## config.mk

```make
export PLATFORM = asap7
export DESIGN_NAME = pipe_stage_reg
export DESIGN_NICKNAME = d
export VERILOG_FILES = /design/src/rtl/pipe_stage_reg.sv
export SDC_FILE = /design/constraint.sdc
export NUM_CORES = 1
export LEC_CHECK = 0
export ABC_AREA = 0
export BUFFER_PORTS_ARGS = -buffer_cell BUFx2_ASAP7_75t_R
export CAP_MARGIN = 20
export CORE_MARGIN = 2.5
export CORE_UTILIZATION = 40
export CORNER = WC
export CTS_BUF_LIST = BUFx4_ASAP7_75t_R BUFx8_ASAP7_75t_R
export DETAILED_ROUTE_END_ITERATION = 6
export GPL_TIMING_DRIVEN = 0
export HOLD_SLACK_MARGIN = 5.0
export PLACE_DENSITY = 0.59
export SLEW_MARGIN = 15
export SYNTH_ARGS = -nofsm -noshare
export SYNTH_HDL_FRONTEND = slang
export SYNTH_SLANG_ARGS = --single-unit
```

## constraint.sdc

```tcl
# times in ps, capacitances in fF
create_clock -name clk -period 600 [get_ports clk]
set_input_delay 60 -clock clk [delete_from_list [all_inputs] [get_ports clk]]
set_output_delay 60 -clock clk [all_outputs]
set_load 3 [all_outputs]
```

## src/rtl/pipe_stage_reg.sv

```systemverilog
`default_nettype none
// +------------------------------------------------------------------+
// | pipe_stage_reg : valid/ready pipeline register, optional skid    |
// | Rev 1.0                                                          |
// +------------------------------------------------------------------+
module pipe_stage_reg #(
  parameter int CTRL_W = 11,
  parameter int DATA_W = 134,
  parameter int SKID   = 1,
  parameter int CNT_W  = 16
) (
  input  logic              clk,
  input  logic              rst_n,
  input  logic              in_valid,
  output logic              in_ready,
  input  logic [CTRL_W-1:0] in_ctrl,
  input  logic [DATA_W-1:0] in_data,
  input  logic              flush,
  output logic              out_valid,
  input  logic              out_ready,
  output logic [CTRL_W-1:0] out_ctrl,
  output logic [DATA_W-1:0] out_data,
  output logic [CNT_W-1:0]  stall_cnt
);

  typedef enum logic [1:0] {
    EMPTY = 2'd0,
    ONE   = 2'd1,
    TWO   = 2'd2
  } state_t;

  state_t            state_q, state_d;
  logic              ready_q, ready_d;
  logic [CTRL_W-1:0] head_ctrl, skid_ctrl;
  logic [DATA_W-1:0] head_data, skid_data;
  logic              accept, drain;
  logic              load_head, promote, load_skid;

  assign out_valid = (state_q != EMPTY);
  assign accept    = in_valid & in_ready;
  assign drain     = out_valid & out_ready;
  // Bubbles carry no control so write enables cannot leak downstream.
  assign out_ctrl  = out_valid ? head_ctrl : '0;
  assign out_data  = head_data;

  always_comb begin
    state_d   = state_q;
    load_head = 1'b0;
    promote   = 1'b0;
    load_skid = 1'b0;
    if (flush) begin
      state_d = EMPTY;
    end else begin
      case (state_q)
        EMPTY: begin
          if (accept) begin
            state_d   = ONE;
            load_head = 1'b1;
          end
        end
        ONE: begin
          if (accept && drain) begin
            load_head = 1'b1;
          end else if (accept) begin
            if (SKID != 0) begin
              state_d   = TWO;
              load_skid = 1'b1;
            end
          end else if (drain) begin
            state_d = EMPTY;
          end
        end
        TWO: begin
          if (drain) begin
            state_d = ONE;
            promote = 1'b1;
          end
        end
        default: state_d = EMPTY;
      endcase
    end
    ready_d = (SKID != 0) ? (state_d != TWO) : 1'b1;
  end

  always_ff @(posedge clk or negedge rst_n) begin
    if (!rst_n) begin
      state_q   <= EMPTY;
      ready_q   <= 1'b0;
      head_ctrl <= '0;
      head_data <= '0;
      stall_cnt <= '0;
    end else begin
      state_q <= state_d;
      ready_q <= ready_d;
      if (load_head) begin
        head_ctrl <= in_ctrl;
        head_data <= in_data;
      end else if (promote) begin
        head_ctrl <= skid_ctrl;
        head_data <= skid_data;
      end
      if (out_valid && !out_ready && (stall_cnt != {CNT_W{1'b1}}))
        stall_cnt <= stall_cnt + 1'b1;
    end
  end

  generate
    if (SKID != 0) begin : g_skid
      always_ff @(posedge clk or negedge rst_n) begin
        if (!rst_n) begin
          skid_ctrl <= '0;
          skid_data <= '0;
        end else if (load_skid) begin
          skid_ctrl <= in_ctrl;
          skid_data <= in_data;
        end
      end
      assign in_ready = ready_q;
    end else begin : g_plain
      assign skid_ctrl = '0;
      assign skid_data = '0;
      // ready_q only masks the reset window; otherwise pass-through ready.
      assign in_ready  = ready_q & (~out_valid | out_ready);
    end
  endgenerate

endmodule
`default_nettype wire
```

Word level (Yosys, flattened, before mapping)
Index checks and enable logic that the tools add are counted.
W data, S select, Z words.
- register bits after elaboration: 309
- input bits: 150
- output and inout port bits: 163
- logic and storage cells: 43
- add/sub/neg operators: 1
- eq/ne operators: 4
- mux-type cells: 22
- bitwise gates (word level): 2
- reduce and logical (&&, ||, !) cells: 7
- operators by type and width (operator ; count):
    $mux W134 ; 2
    $mux W11 ; 3
    $add A16 B1 Y16 const B ; 1
    $ne A16 B16 Y1 const B ; 1
    $mux W2 ; 6
    $mux W1 ; 9
    $pmux W2 S3 ; 1
    $reduce_bool A2 Y1 ; 2
    $logic_and A1 B1 Y1 ; 3
    $and A1 B1 Y1 ; 2
    $eq A2 B1 Y1 const B ; 1
    $eq A2 B2 Y1 const B ; 1
    $logic_not A2 Y1 ; 1
    $ne A2 B2 Y1 const B ; 1
    $pmux W1 S2 ; 1
    $logic_not A1 Y1 ; 1

Logic depth before layout (Yosys ltp)
Gate-level depths: netlist of run 1.
- word-level depth: 8
- depth in mapped cells: 7
- gate-level depth less buffers: 5

Worst setup path after synthesis of run 1
Ideal clock, no wire load.
- path kind: register to register
- from: register stall_cnt[1]
- to: register stall_cnt[15]
- data arrival time: 423.0 ps
- data required time: 561.7 ps
- slack: 138.7 ps
- stages on the path, launching flop included: 6
- buffers on the path: 0
- clock period less this slack: 461.3 ps
- path through: DFFASRHQNx1 OR5x1 OR2x2 OR4x2 OR5x1 NAND2x1
- longest elaborated chain between the ends: 2
- RTL lines (what ; RTL line ; text):
    start, declared ; 23 ; output logic [CNT_W-1:0] stall_cnt
    start signal, assigned ; 103 ; stall_cnt <= stall_cnt + 1'b1;
    parallel branches: the longest is 2 deep, another holds $add A16 B1 Y16 ; n/a ;
Parallel ways; which one is timed is not known.
A chain may end at the register's enable or synchronous reset.

Worst setup path in the final report of run 1
- from: register state_q[1]
- to: register head_data[114] (netlist: out_data[114])
- longest elaborated chain between the ends: 7
- RTL lines (what ; RTL line ; text):
    start, declared ; 32 ; state_t state_q, state_d;
    start signal, assigned ; 93 ; state_q <= state_d;
    $reduce_bool A2 Y1 ; 39 ; assign out_valid = (state_q != EMPTY);
    $and A1 B1 Y1 ; 41 ; assign drain = out_valid & out_ready;
    $logic_and A1 B1 Y1 ; 62 ; if (accept && drain) begin
    $mux W1 ; 62 ;
    $pmux W1 S2 ; 54 ; case (state_q)
    $mux W1 ; 51 ; if (flush) begin
    $mux W134 / $reduce_bool A2 Y1 (equally long branches) ; n/a ;
    end signal, assigned ; 97 ; head_data <= in_data;
    end signal, assigned ; 100 ; head_data <= skid_data;
    end, declared ; 35 ; logic [DATA_W-1:0] head_data, skid_data;
Several ways; a longest one is shown, not always the timed one.

==> flow_summary.toml, run 1 <==
[die]
die_x_um = 27.3
core_um2 = 487
ioPinCount = 313
initial_core_util_pct = 41.0
row_count = 81
die_area_um2 = 747
die_height_um = 27.3

[grt]
grt_max_degree = 62
grt_overflow_total = 0
grt_usage_pct = 8.78
grt_pass1_vias = 14700
grt_pass1_wl_um = 8340

[synthesis]
synth-seq-cells = 309
synth.avg_cell_area_um2 = 0.165
ys_seq_area_share_pct = 58.7
syn_inst = 1212
synthesis.area_um2 = 200
yosysWarningCount = 1
synth_cell_type_count = 19

[cts]
cts_hold_buf = 308
cts_tree = "built"
clk_latency_ps = 120
cts.htree.levels = 2
clk_pin_slew_ps = 21
cts_buffer_depth = 3
cts_setup_buffers = 0
root_buffer = "BUFx8"
cts.sinks = 309
cts_made_buffers = 41

[worst_setup_path]
start_kind = "flip-flop"
critPathMaxStageDelay_ps = 111
crit_slowest_cell = "DFFASRHQNx1"
crit_top_cell = "BUFx3"
crit_fanout = 10
required_ps = 689
critPathKind = "flip-flop to flip-flop"
crit_chain = "INVx1, OR4x1, AOI21x1, NOR2x1, BUFx3, BUFx3, AO221x1"
worst_ep_arrival_time_ps = 614
endpoint_kind = "flip-flop"

[route]
vias = 15900
post_drt_wl_per_cell_um = 2.34
drtIter0Drc = 673
top_layer_used = "M7"
totalWireLength_um = 5600
wl_m4_um = 805
drt_first_pass_iters = 4
m3_length_um = 2540
vias_per_cell = 6.64
drcViolationCount = 0
antenna_left = 0
wl_m2_um = 1960

[timing]
min_period_ps = 525
drv_slew = 0
holdWs_ps = 11.2
period_share_pct = 87.5
rsz0062_at_grt = "no"
max-slew-margin-rel_pct = 45.6
hold_viol_final = 0
finalSetupViolations = 0
clock-skew-final_ps = 7.03
max_freq_mhz = 1900
tightest_slew_ps = 174

[power_and_ir_drop]
finalPower_mw = 1.51
peakVddDrop_v = 0.00248
power_density_mw_per_mm2 = 5450
p_leak_nw = 2610

[place]
detailed_place_hpwl_um = 3970
portBuffers = 312
routabilityCongestion = 0.542

[run_status]
status = "finished clean"

[cells_and_area]
drive_above_1_share_pct = 43.2
nets = 2359
fin_util_pct = 56.9
area.growth.synth_to_final_pct = 38.8
n_fill_cell = 2549
antenna_cells = 0

[flow_run]
cap_violations = 0

[hold_path]
hold_path_class = "primary input to flip-flop"
-- synth_stat cells --
library cell  count  share of area [%]
AND2x2            2              0.088
AO21x1            5               0.22
AO221x1         145                 11
AOI21x1           2               0.12
BUFx2            71                2.6
BUFx3            10               0.44
DFFASRHQNx1     309                 59
INVx1           170                3.7
NAND2x1         147                6.4
NOR2x1          161                7.1
OA21x2          147                7.5
OAI21x1           1              0.058
OR2x2             4               0.18
OR3x1            10               0.44
OR4x1             6               0.31
OR4x2             5               0.29
OR5x1             3               0.18
TIEHIx1           1              0.022
XNOR2x2          13                1.0
-- area by class of cell --
class	instances	area, µm²	area share, %
Multi-Input combinational cell	651	68.9	24.9
Clock buffer	59	9.67	3.49
Tie cell	309	13.5	4.88
Buffer	81	6.05	2.18
Timing Repair Buffer	646	49.0	17.7
Clock inverter	9	0.583	0.211
Sequential cell	309	117	42.3
Inverter	170	7.44	2.68
Tap cell	162	4.72	1.71
-- power by group --
group | switching [mW] | leakage, nW | internal (mW)
clock | 0.172 | 188 | 0.244
sequential | 0.0761 | 785 | 0.591
combinational | 0.207 | 1640 | 0.217
total | 0.455 | 2610 | 1.05
-- per-stage QoR --
| stage | area (µm²) | worst slack [ps] | cells | setup TNS, ps |
|---|---|---|---|---|
| after floorplan | 213 | 139 | 1520 | 0 |
| after global placement | 241 | -471 | 1994 | -137692 |
| after detailed placement | 243 | 78.6 | 1999 | 0 |
| after CTS | 275 | 74.0 | 2375 | 0 |
| after global routing | 277 | 51.3 | 2396 | 0 |
| final | 277 | 74.8 | 2396 | 0 |
-- worst paths after layout --
| path | to | from | cells past startpoint | slack [ps] |
|---|---|---|---|---|
| hold reg to reg | stall_cnt[15]$_DFFE_PN0P_ | stall_cnt[15]$_DFFE_PN0P_ | 1 | 89 |
| min in group asynchronous | out_data[21]$_DFFE_PN0P_ | rst_n | 4 | 23 |
| setup reg to reg | out_data[114]$_DFFE_PN0P_ | state_q[1]$_DFF_PN0_ | 7 | 75 |
| setup / recovery | out_data[114]$_DFFE_PN0P_ | state_q[1]$_DFF_PN0_ | 7 | 75 |
| max in group asynchronous | out_data[100]$_DFFE_PN0P_ | rst_n | 5 | 428 |
| hold / removal | out_data[33]$_DFFE_PN0P_ | in_data[33] | 3 | 11 |
-- cells by family after synthesis --
logic type                synth area share [%]
buffers and inverters                     6.76
xor gates and xnor gates                  1.04
and+or+nand+nor                           15.0
other                                   0.0219
DFF                                       58.7
AOI/OAI and AO/OA                         18.5
-- routing by layer --
layer / up-vias / global-route usage [%]
M1: 5723 / -
M2: 8808 / 19.3
M3: 1155 / 16.8
M4: 229 / 4.35
M5: 3 / 2.88
M6: 2 / 0
M7: - / 0
-- sequential cells by signal, indices dropped and copies added (netlist names) --
signal and flops:
skid_ctrl 11, in_ready 1, skid_data 134, state_q 2
out_data 134, stall_cnt 16, head_ctrl 11
-- worst max-delay path: cells and delay by family, from the launching register on --
kind                   cells  cell delay [ps]
DFF                        1              111
buffers and inverters      3              176
and+or+nand+nor            2              130
AOI/OAI and AO/OA          2               71
-- placed cells by master, fill, tap and decap left out, types with 6 or more instances in the layout --
master         n
OR4x1          6
OA21x2       147
XNOR2x2       13
BUFx2        710
NAND2x1      147
BUFx8         52
BUFx4          9
INVx1        170
OR3x1         10
AO221x1      145
BUFx3         10
DFFASRHQNx1  309
TIEHIx1      309
NOR2x1       161
INVx2          6
No activity file was read; power rests on OpenSTA's default activity.
==> run 2: changes to the inputs <==
RECOVER_POWER = 50   (was default)
==> run 2 against run 1 <==
The run now ends with max-slew violations unresolved. Largest cell class unchanged. Register-to-register slack got worse by 2 ps. Fmax decreased by 0.47%. Sequential power about the same. Via count increased by 0.61%. Final cell count unchanged. Highest routed layer unchanged. Critical endpoint unchanged. Worst hold slack got worse by 0.081 ps.
==> flow_summary.toml, run 2 (synthesis gave the netlist of run 1 again) <==
[run_status]
status = "complete, but fails checks"
violations = "max-slew violations"

[cts]
cts_tree = "built"
clk_latency_ps = 119
root_buffer = "BUFx8"
cts_buffer_depth = 3
cts_made_buffers = 41
cts.htree.levels = 2
cts.sinks = 309
clk_pin_slew_ps = 21

[worst_setup_path]
start_kind = "flip-flop"
critPathMaxStageDelay_ps = 119
crit_slowest_cell = "DFFASRHQNx1"
worst_ep_arrival_time_ps = 614
crit_chain = "INVx1, OR4x1, INVx1, NOR2x1, BUFx3, BUFx3, AO221x1"
crit_fanout = 10
critPathKind = "flip-flop to flip-flop"
required_ps = 686
endpoint_kind = "flip-flop"

[cells_and_area]
nets = 2359
antenna_cells = 0
final_cell_mix = "BUFx2, DFFASRHQNx1, TIEHIx1"
final_cell_area_um2 = 275
final_common_cell = "BUFx2"
drive_above_1_share_pct = 43.2
area.growth.synth_to_final_pct = 37.9

[grt]
grt_pass1_vias = 14700
grt_max_degree = 62
grt_usage_pct = 8.78
grt_pass1_wl_um = 8340
grt_overflow_total = 0

[timing]
max-slew-margin-rel_pct = -29.9
clock-skew-final_ps = 6.97
finalSetupViolations = 0
period_share_pct = 87.9
max_freq_mhz = 1900
rsz0062_at_grt = "no"
tightest_slew_ps = 416
hold_viol_final = 0
drv_slew = 278
min_period_ps = 528

[route]
post_drt_wl_per_cell_um = 2.34
wl_m2_um = 2000
totalWireLength_um = 5610
drcViolationCount = 0
vias = 16000
drtIter0Drc = 610
wl_m4_um = 774
antenna_left = 0
m3_length_um = 2540
vias_per_cell = 6.68
drt_first_pass_iters = 6

[place]
portBuffers = 312
detailed_place_hpwl_um = 3970
dpl_cell_area_um2 = 243
routabilityCongestion = 0.542

[power_and_ir_drop]
peakVddDrop_v = 0.00249
power_density_mw_per_mm2 = 5480
finalPower_mw = 1.51
p_leak_nw = 2560

[die]
initial_core_util_pct = 41.0
ioPinCount = 313
core_um2 = 487
die_area_um2 = 747
die_x_um = 27.3
row_count = 81
die_height_um = 27.3

[flow_run]
cap_violations = 0

[hold_path]
hold_path_class = "primary input to flip-flop"
run 2: changes by cell type in the layout (fill, tap and decap cells not counted):
cell	change
BUFx16f	-1
BUFx2	+7
BUFx8	-2
BUFx24	-4
run 2: layout make-up:
cell class | instances | area, µm²
buffer | 81 | 6.05
clock buffer | 59 | 9.67
clock inverter | 9 | 0.583
fill | 2560 | 211
inverter | 170 | 7.44
multi-input combinational | 651 | 68.9
sequential | 309 | 117
tap | 162 | 4.72
tie | 309 | 13.5
timing repair buffer | 646 | 47.1
run 2: where the power goes:
part / internal (mW) / switching [mW] / leakage (nW)
clock: 0.244 / 0.172 / 188
combinational: 0.213 / 0.207 / 1590
sequential: 0.592 / 0.0761 / 785
run 2: metrics by stage:
step | instances | setup WS, ps | util, % | hold WS (ps) | setup TNS, ps
final | 2396 | 72.3 | 56.5 | 11.1 | 0
after global routing | 2396 | 51.3 | 56.5 | 4.55 | 0
after CTS | 2375 | 74.0 | 56.6 | 5.11 | 0
after detailed placement | 1999 | 78.6 | 49.9 | 87.2 | 0
after global placement | 1994 | -471 | 49.4 | 84.9 | -137692
after floorplan | 1520 | 139 | - | 31.8 | 0
run 2: final timing paths:
path	to	start	cells after the start	slack, ps
max	out_data[114]$_DFFE_PN0P_	state_q[0]$_DFF_PN0_	7	72
min	out_data[33]$_DFFE_PN0P_	in_data[33]	3	11
max reg2reg	out_data[114]$_DFFE_PN0P_	state_q[0]$_DFF_PN0_	7	72
min reg2reg	stall_cnt[15]$_DFFE_PN0P_	stall_cnt[15]$_DFFE_PN0P_	1	89
max in group asynchronous	out_data[100]$_DFFE_PN0P_	rst_n	5	144
min in group asynchronous	out_data[21]$_DFFE_PN0P_	rst_n	4	90
run 2: worst max-delay path: cells and delay by family (launching register included):
kind,cells,cell delay [ps]
flops,1,119
buf+inv,4,196
compound gates,1,49
simple gates,2,123
run 2: layer usage:
| metal | up-vias | track usage (%) | share of wire (%) |
|---|---|---|---|
| M1 | 5723 | - | - |
| M7 | - | 0 | 0.036 |
| M5 | 3 | 2.88 | 5.4 |
| M6 | 2 | 0 | 0 |
| M4 | 237 | 4.35 | 14 |
| M3 | 1111 | 16.8 | 45 |
| M2 | 8941 | 19.3 | 36 |
run 2: repair_timing:
| item | 4_1_cts | 5_1_grt |
|---|---|---|
| hold buffers | 308 | 21 |
| hold endpoints to repair | 347 | 21 |
| setup buffers | 0 | 0 |
==> run 3: changes to the inputs <==
PLACE_DENSITY = 0.64   (was 0.59)
==> run 3 against run 2 <==
The run still ends with max-slew violations unresolved. Count of clock-buffer cells in the layout increased by 2. Non-clock buffer count is 14 higher. Global-route usage shrank 0.11 points. First-iteration DRC count rose by 8.7%. Power is 0.31% lower. Sequential cell count unchanged. Sequential share of layout area down 0.17 points. Clock power down 2%. Highest routed layer is now M5.
==> flow_summary.toml, run 3 (synthesis gave the netlist of run 1 again) <==
[timing]
hold_viol_final = 0
finalSetupViolations = 0
period_share_pct = 86.7
clock-skew-final_ps = 8.39
max-slew-margin-rel_pct = -35.4
rsz0062_at_grt = "no"
tightest_slew_ps = 433
max_freq_mhz = 1920
min_period_ps = 520
drv_slew = 239
timing.final.ws_setup_ps = 80.0
fin_setup_tns_ps = 0

[run_status]
violations = "max-slew violations"
status = "complete, but fails checks"

[die]
die_height_um = 27.3
initial_core_util_pct = 41.0
ioPinCount = 313
row_count = 81
core_um2 = 487
die_x_um = 27.3
die_area_um2 = 747

[hold_path]
min_from = "in_data[65]"
hold_end = "out_data[65]$_DFFE_PN0P_"
hold_path_class = "primary input to flip-flop"
worstHoldPathCells = 3

[route]
wl_m4_um = 886
totalWireLength_um = 5570
drt_first_pass_iters = 5
wl_m2_um = 1860
m3_length_um = 2490
antenna_left = 0
drtIter0Drc = 663
post_drt_wl_per_cell_um = 2.31
drcViolationCount = 0
vias_per_cell = 6.61
vias = 15900

[cells_and_area]
n_fill_cell = 2450
fin_util_pct = 56.8
final_cell_area_um2 = 276
final_cell_mix = "BUFx2, DFFASRHQNx1, TIEHIx1"
multi_input_area_um2 = 68.9
antenna_cells = 0
nets = 2373
stdcell_count = 2407
area.growth.synth_to_final_pct = 38.4
final_common_cell = "BUFx2"
drive_above_1_share_pct = 43.5
regArea_um2 = 117

[grt]
m2_usage_pct = 19.0
grt_use_m4_pct = 4.54
grt_overflow_total = 0
grt_usage_pct = 8.67
grt_pass1_wl_um = 8250
grt_pass1_vias = 14500
top_usage_layer = "M2"
m3_usage_pct = 16.2
grt_max_degree = 64

[cts]
root_buffer = "BUFx8"
cts.sinks = 309
cts_resized = 0
cts.htree.levels = 2
clk_latency_ps = 120
cts_buffer_depth = 3
clk_pin_slew_ps = 21
cts_made_buffers = 41
cts_tree = "built"

[worst_setup_path]
crit_chain = "BUFx2, BUFx2, BUFx4, BUFx2, BUFx24, BUFx2"
crit_slowest_cell = "BUFx2"
critPathKind = "primary input to async pin"
start_kind = "primary input"
r2r_slack_ps = 81
required_ps = 744
reg2reg_from = "state_q[1]$_DFF_PN0_"
crit_top_cell = "BUFx2"
worst_ep_arrival_time_ps = 664
worst_r2r_path_depth = 7
crit_fanout = 58
critPathMaxStageDelay_ps = 192
endpoint_kind = "async pin"
r2r-end = "out_data[115]$_DFFE_PN0P_"

[place]
detailed_place_hpwl_um = 3930
pre_cts_ws_ps = 88.4
routabilityCongestion = 0.553
dp_cells = 1999
dpl_cell_area_um2 = 243
portBuffers = 312

[power_and_ir_drop]
peakVddDrop_v = 0.00224
p_leak_nw = 2580
power_density_mw_per_mm2 = 5440

[flow_run]
cap_violations = 0
-- run 3: stage by stage --
stage | hold slack, ps | total power, mW
6_report | 11.7 | 1.50
4_1_cts | 5.05 | 1.51
5_1_grt | 5.06 | 1.55
2_1_floorplan | 31.8 | 0.945
3_3_place_gp | 83.9 | 1.07
3_5_place_dp | 68.9 | 1.07
-- run 3: worst max path at each step --
stage	from	endpoint	slack, ps
6_report	rst_n	skid_data[99]$_DFFE_PN0P_	80
5_1_grt	rst_n	skid_data[114]$_DFFE_PN0P_	35
4_1_cts	state_q[1]$_DFF_PN0_	out_data[117]$_DFFE_PN0P_	81
3_5_place_dp	state_q[1]$_DFF_PN0_	out_data[118]$_DFFE_PN0P_	88
3_3_place_gp	rst_n	out_data[94]$_DFFE_PN0P_	-474
2_1_floorplan	stall_cnt[1]$_DFFE_PN0P_	stall_cnt[15]$_DFFE_PN0P_	139
-- run 3: power by group --
| part | leakage [nW] | switching (mW) | internal (mW) |
|---|---|---|---|
| Sequential | 785 | 0.0761 | 0.592 |
| Clock | 182 | 0.168 | 0.241 |
| Combinational | 1610 | 0.207 | 0.215 |
-- run 3: area by class of cell --
class | instances | area share [%]
timing repair buffer | 660 | 17.6
tie | 309 | 4.89
sequential | 309 | 42.4
multi-input combinational | 651 | 24.9
clock buffer | 61 | 3.49
buffer | 81 | 2.19
clock inverter | 4 | 0.100
tap | 162 | 1.71
inverter | 170 | 2.69
-- run 3: worst max-delay path: cells and delay by family --
kind     cells  cell delay (ps)
buf+inv      6              560
-- run 3: repair_timing --
| item | CTS | global route |
|---|---|---|
| setup buffers | 0 | 0 |
| endpoints found under the hold margin | 415 | 33 |
| hold buffers | 310 | 33 |
-- run 3: layer usage --
| layer | vias up | part of all wire, % |
|---|---|---|
| M1 | 5748 | - |
| M2 | 8670 | 33 |
| M3 | 1260 | 45 |
| M4 | 237 | 16 |
| M5 | 0 | 5.9 |
| M6 | 0 | 0 |
| M7 | - | 0 |
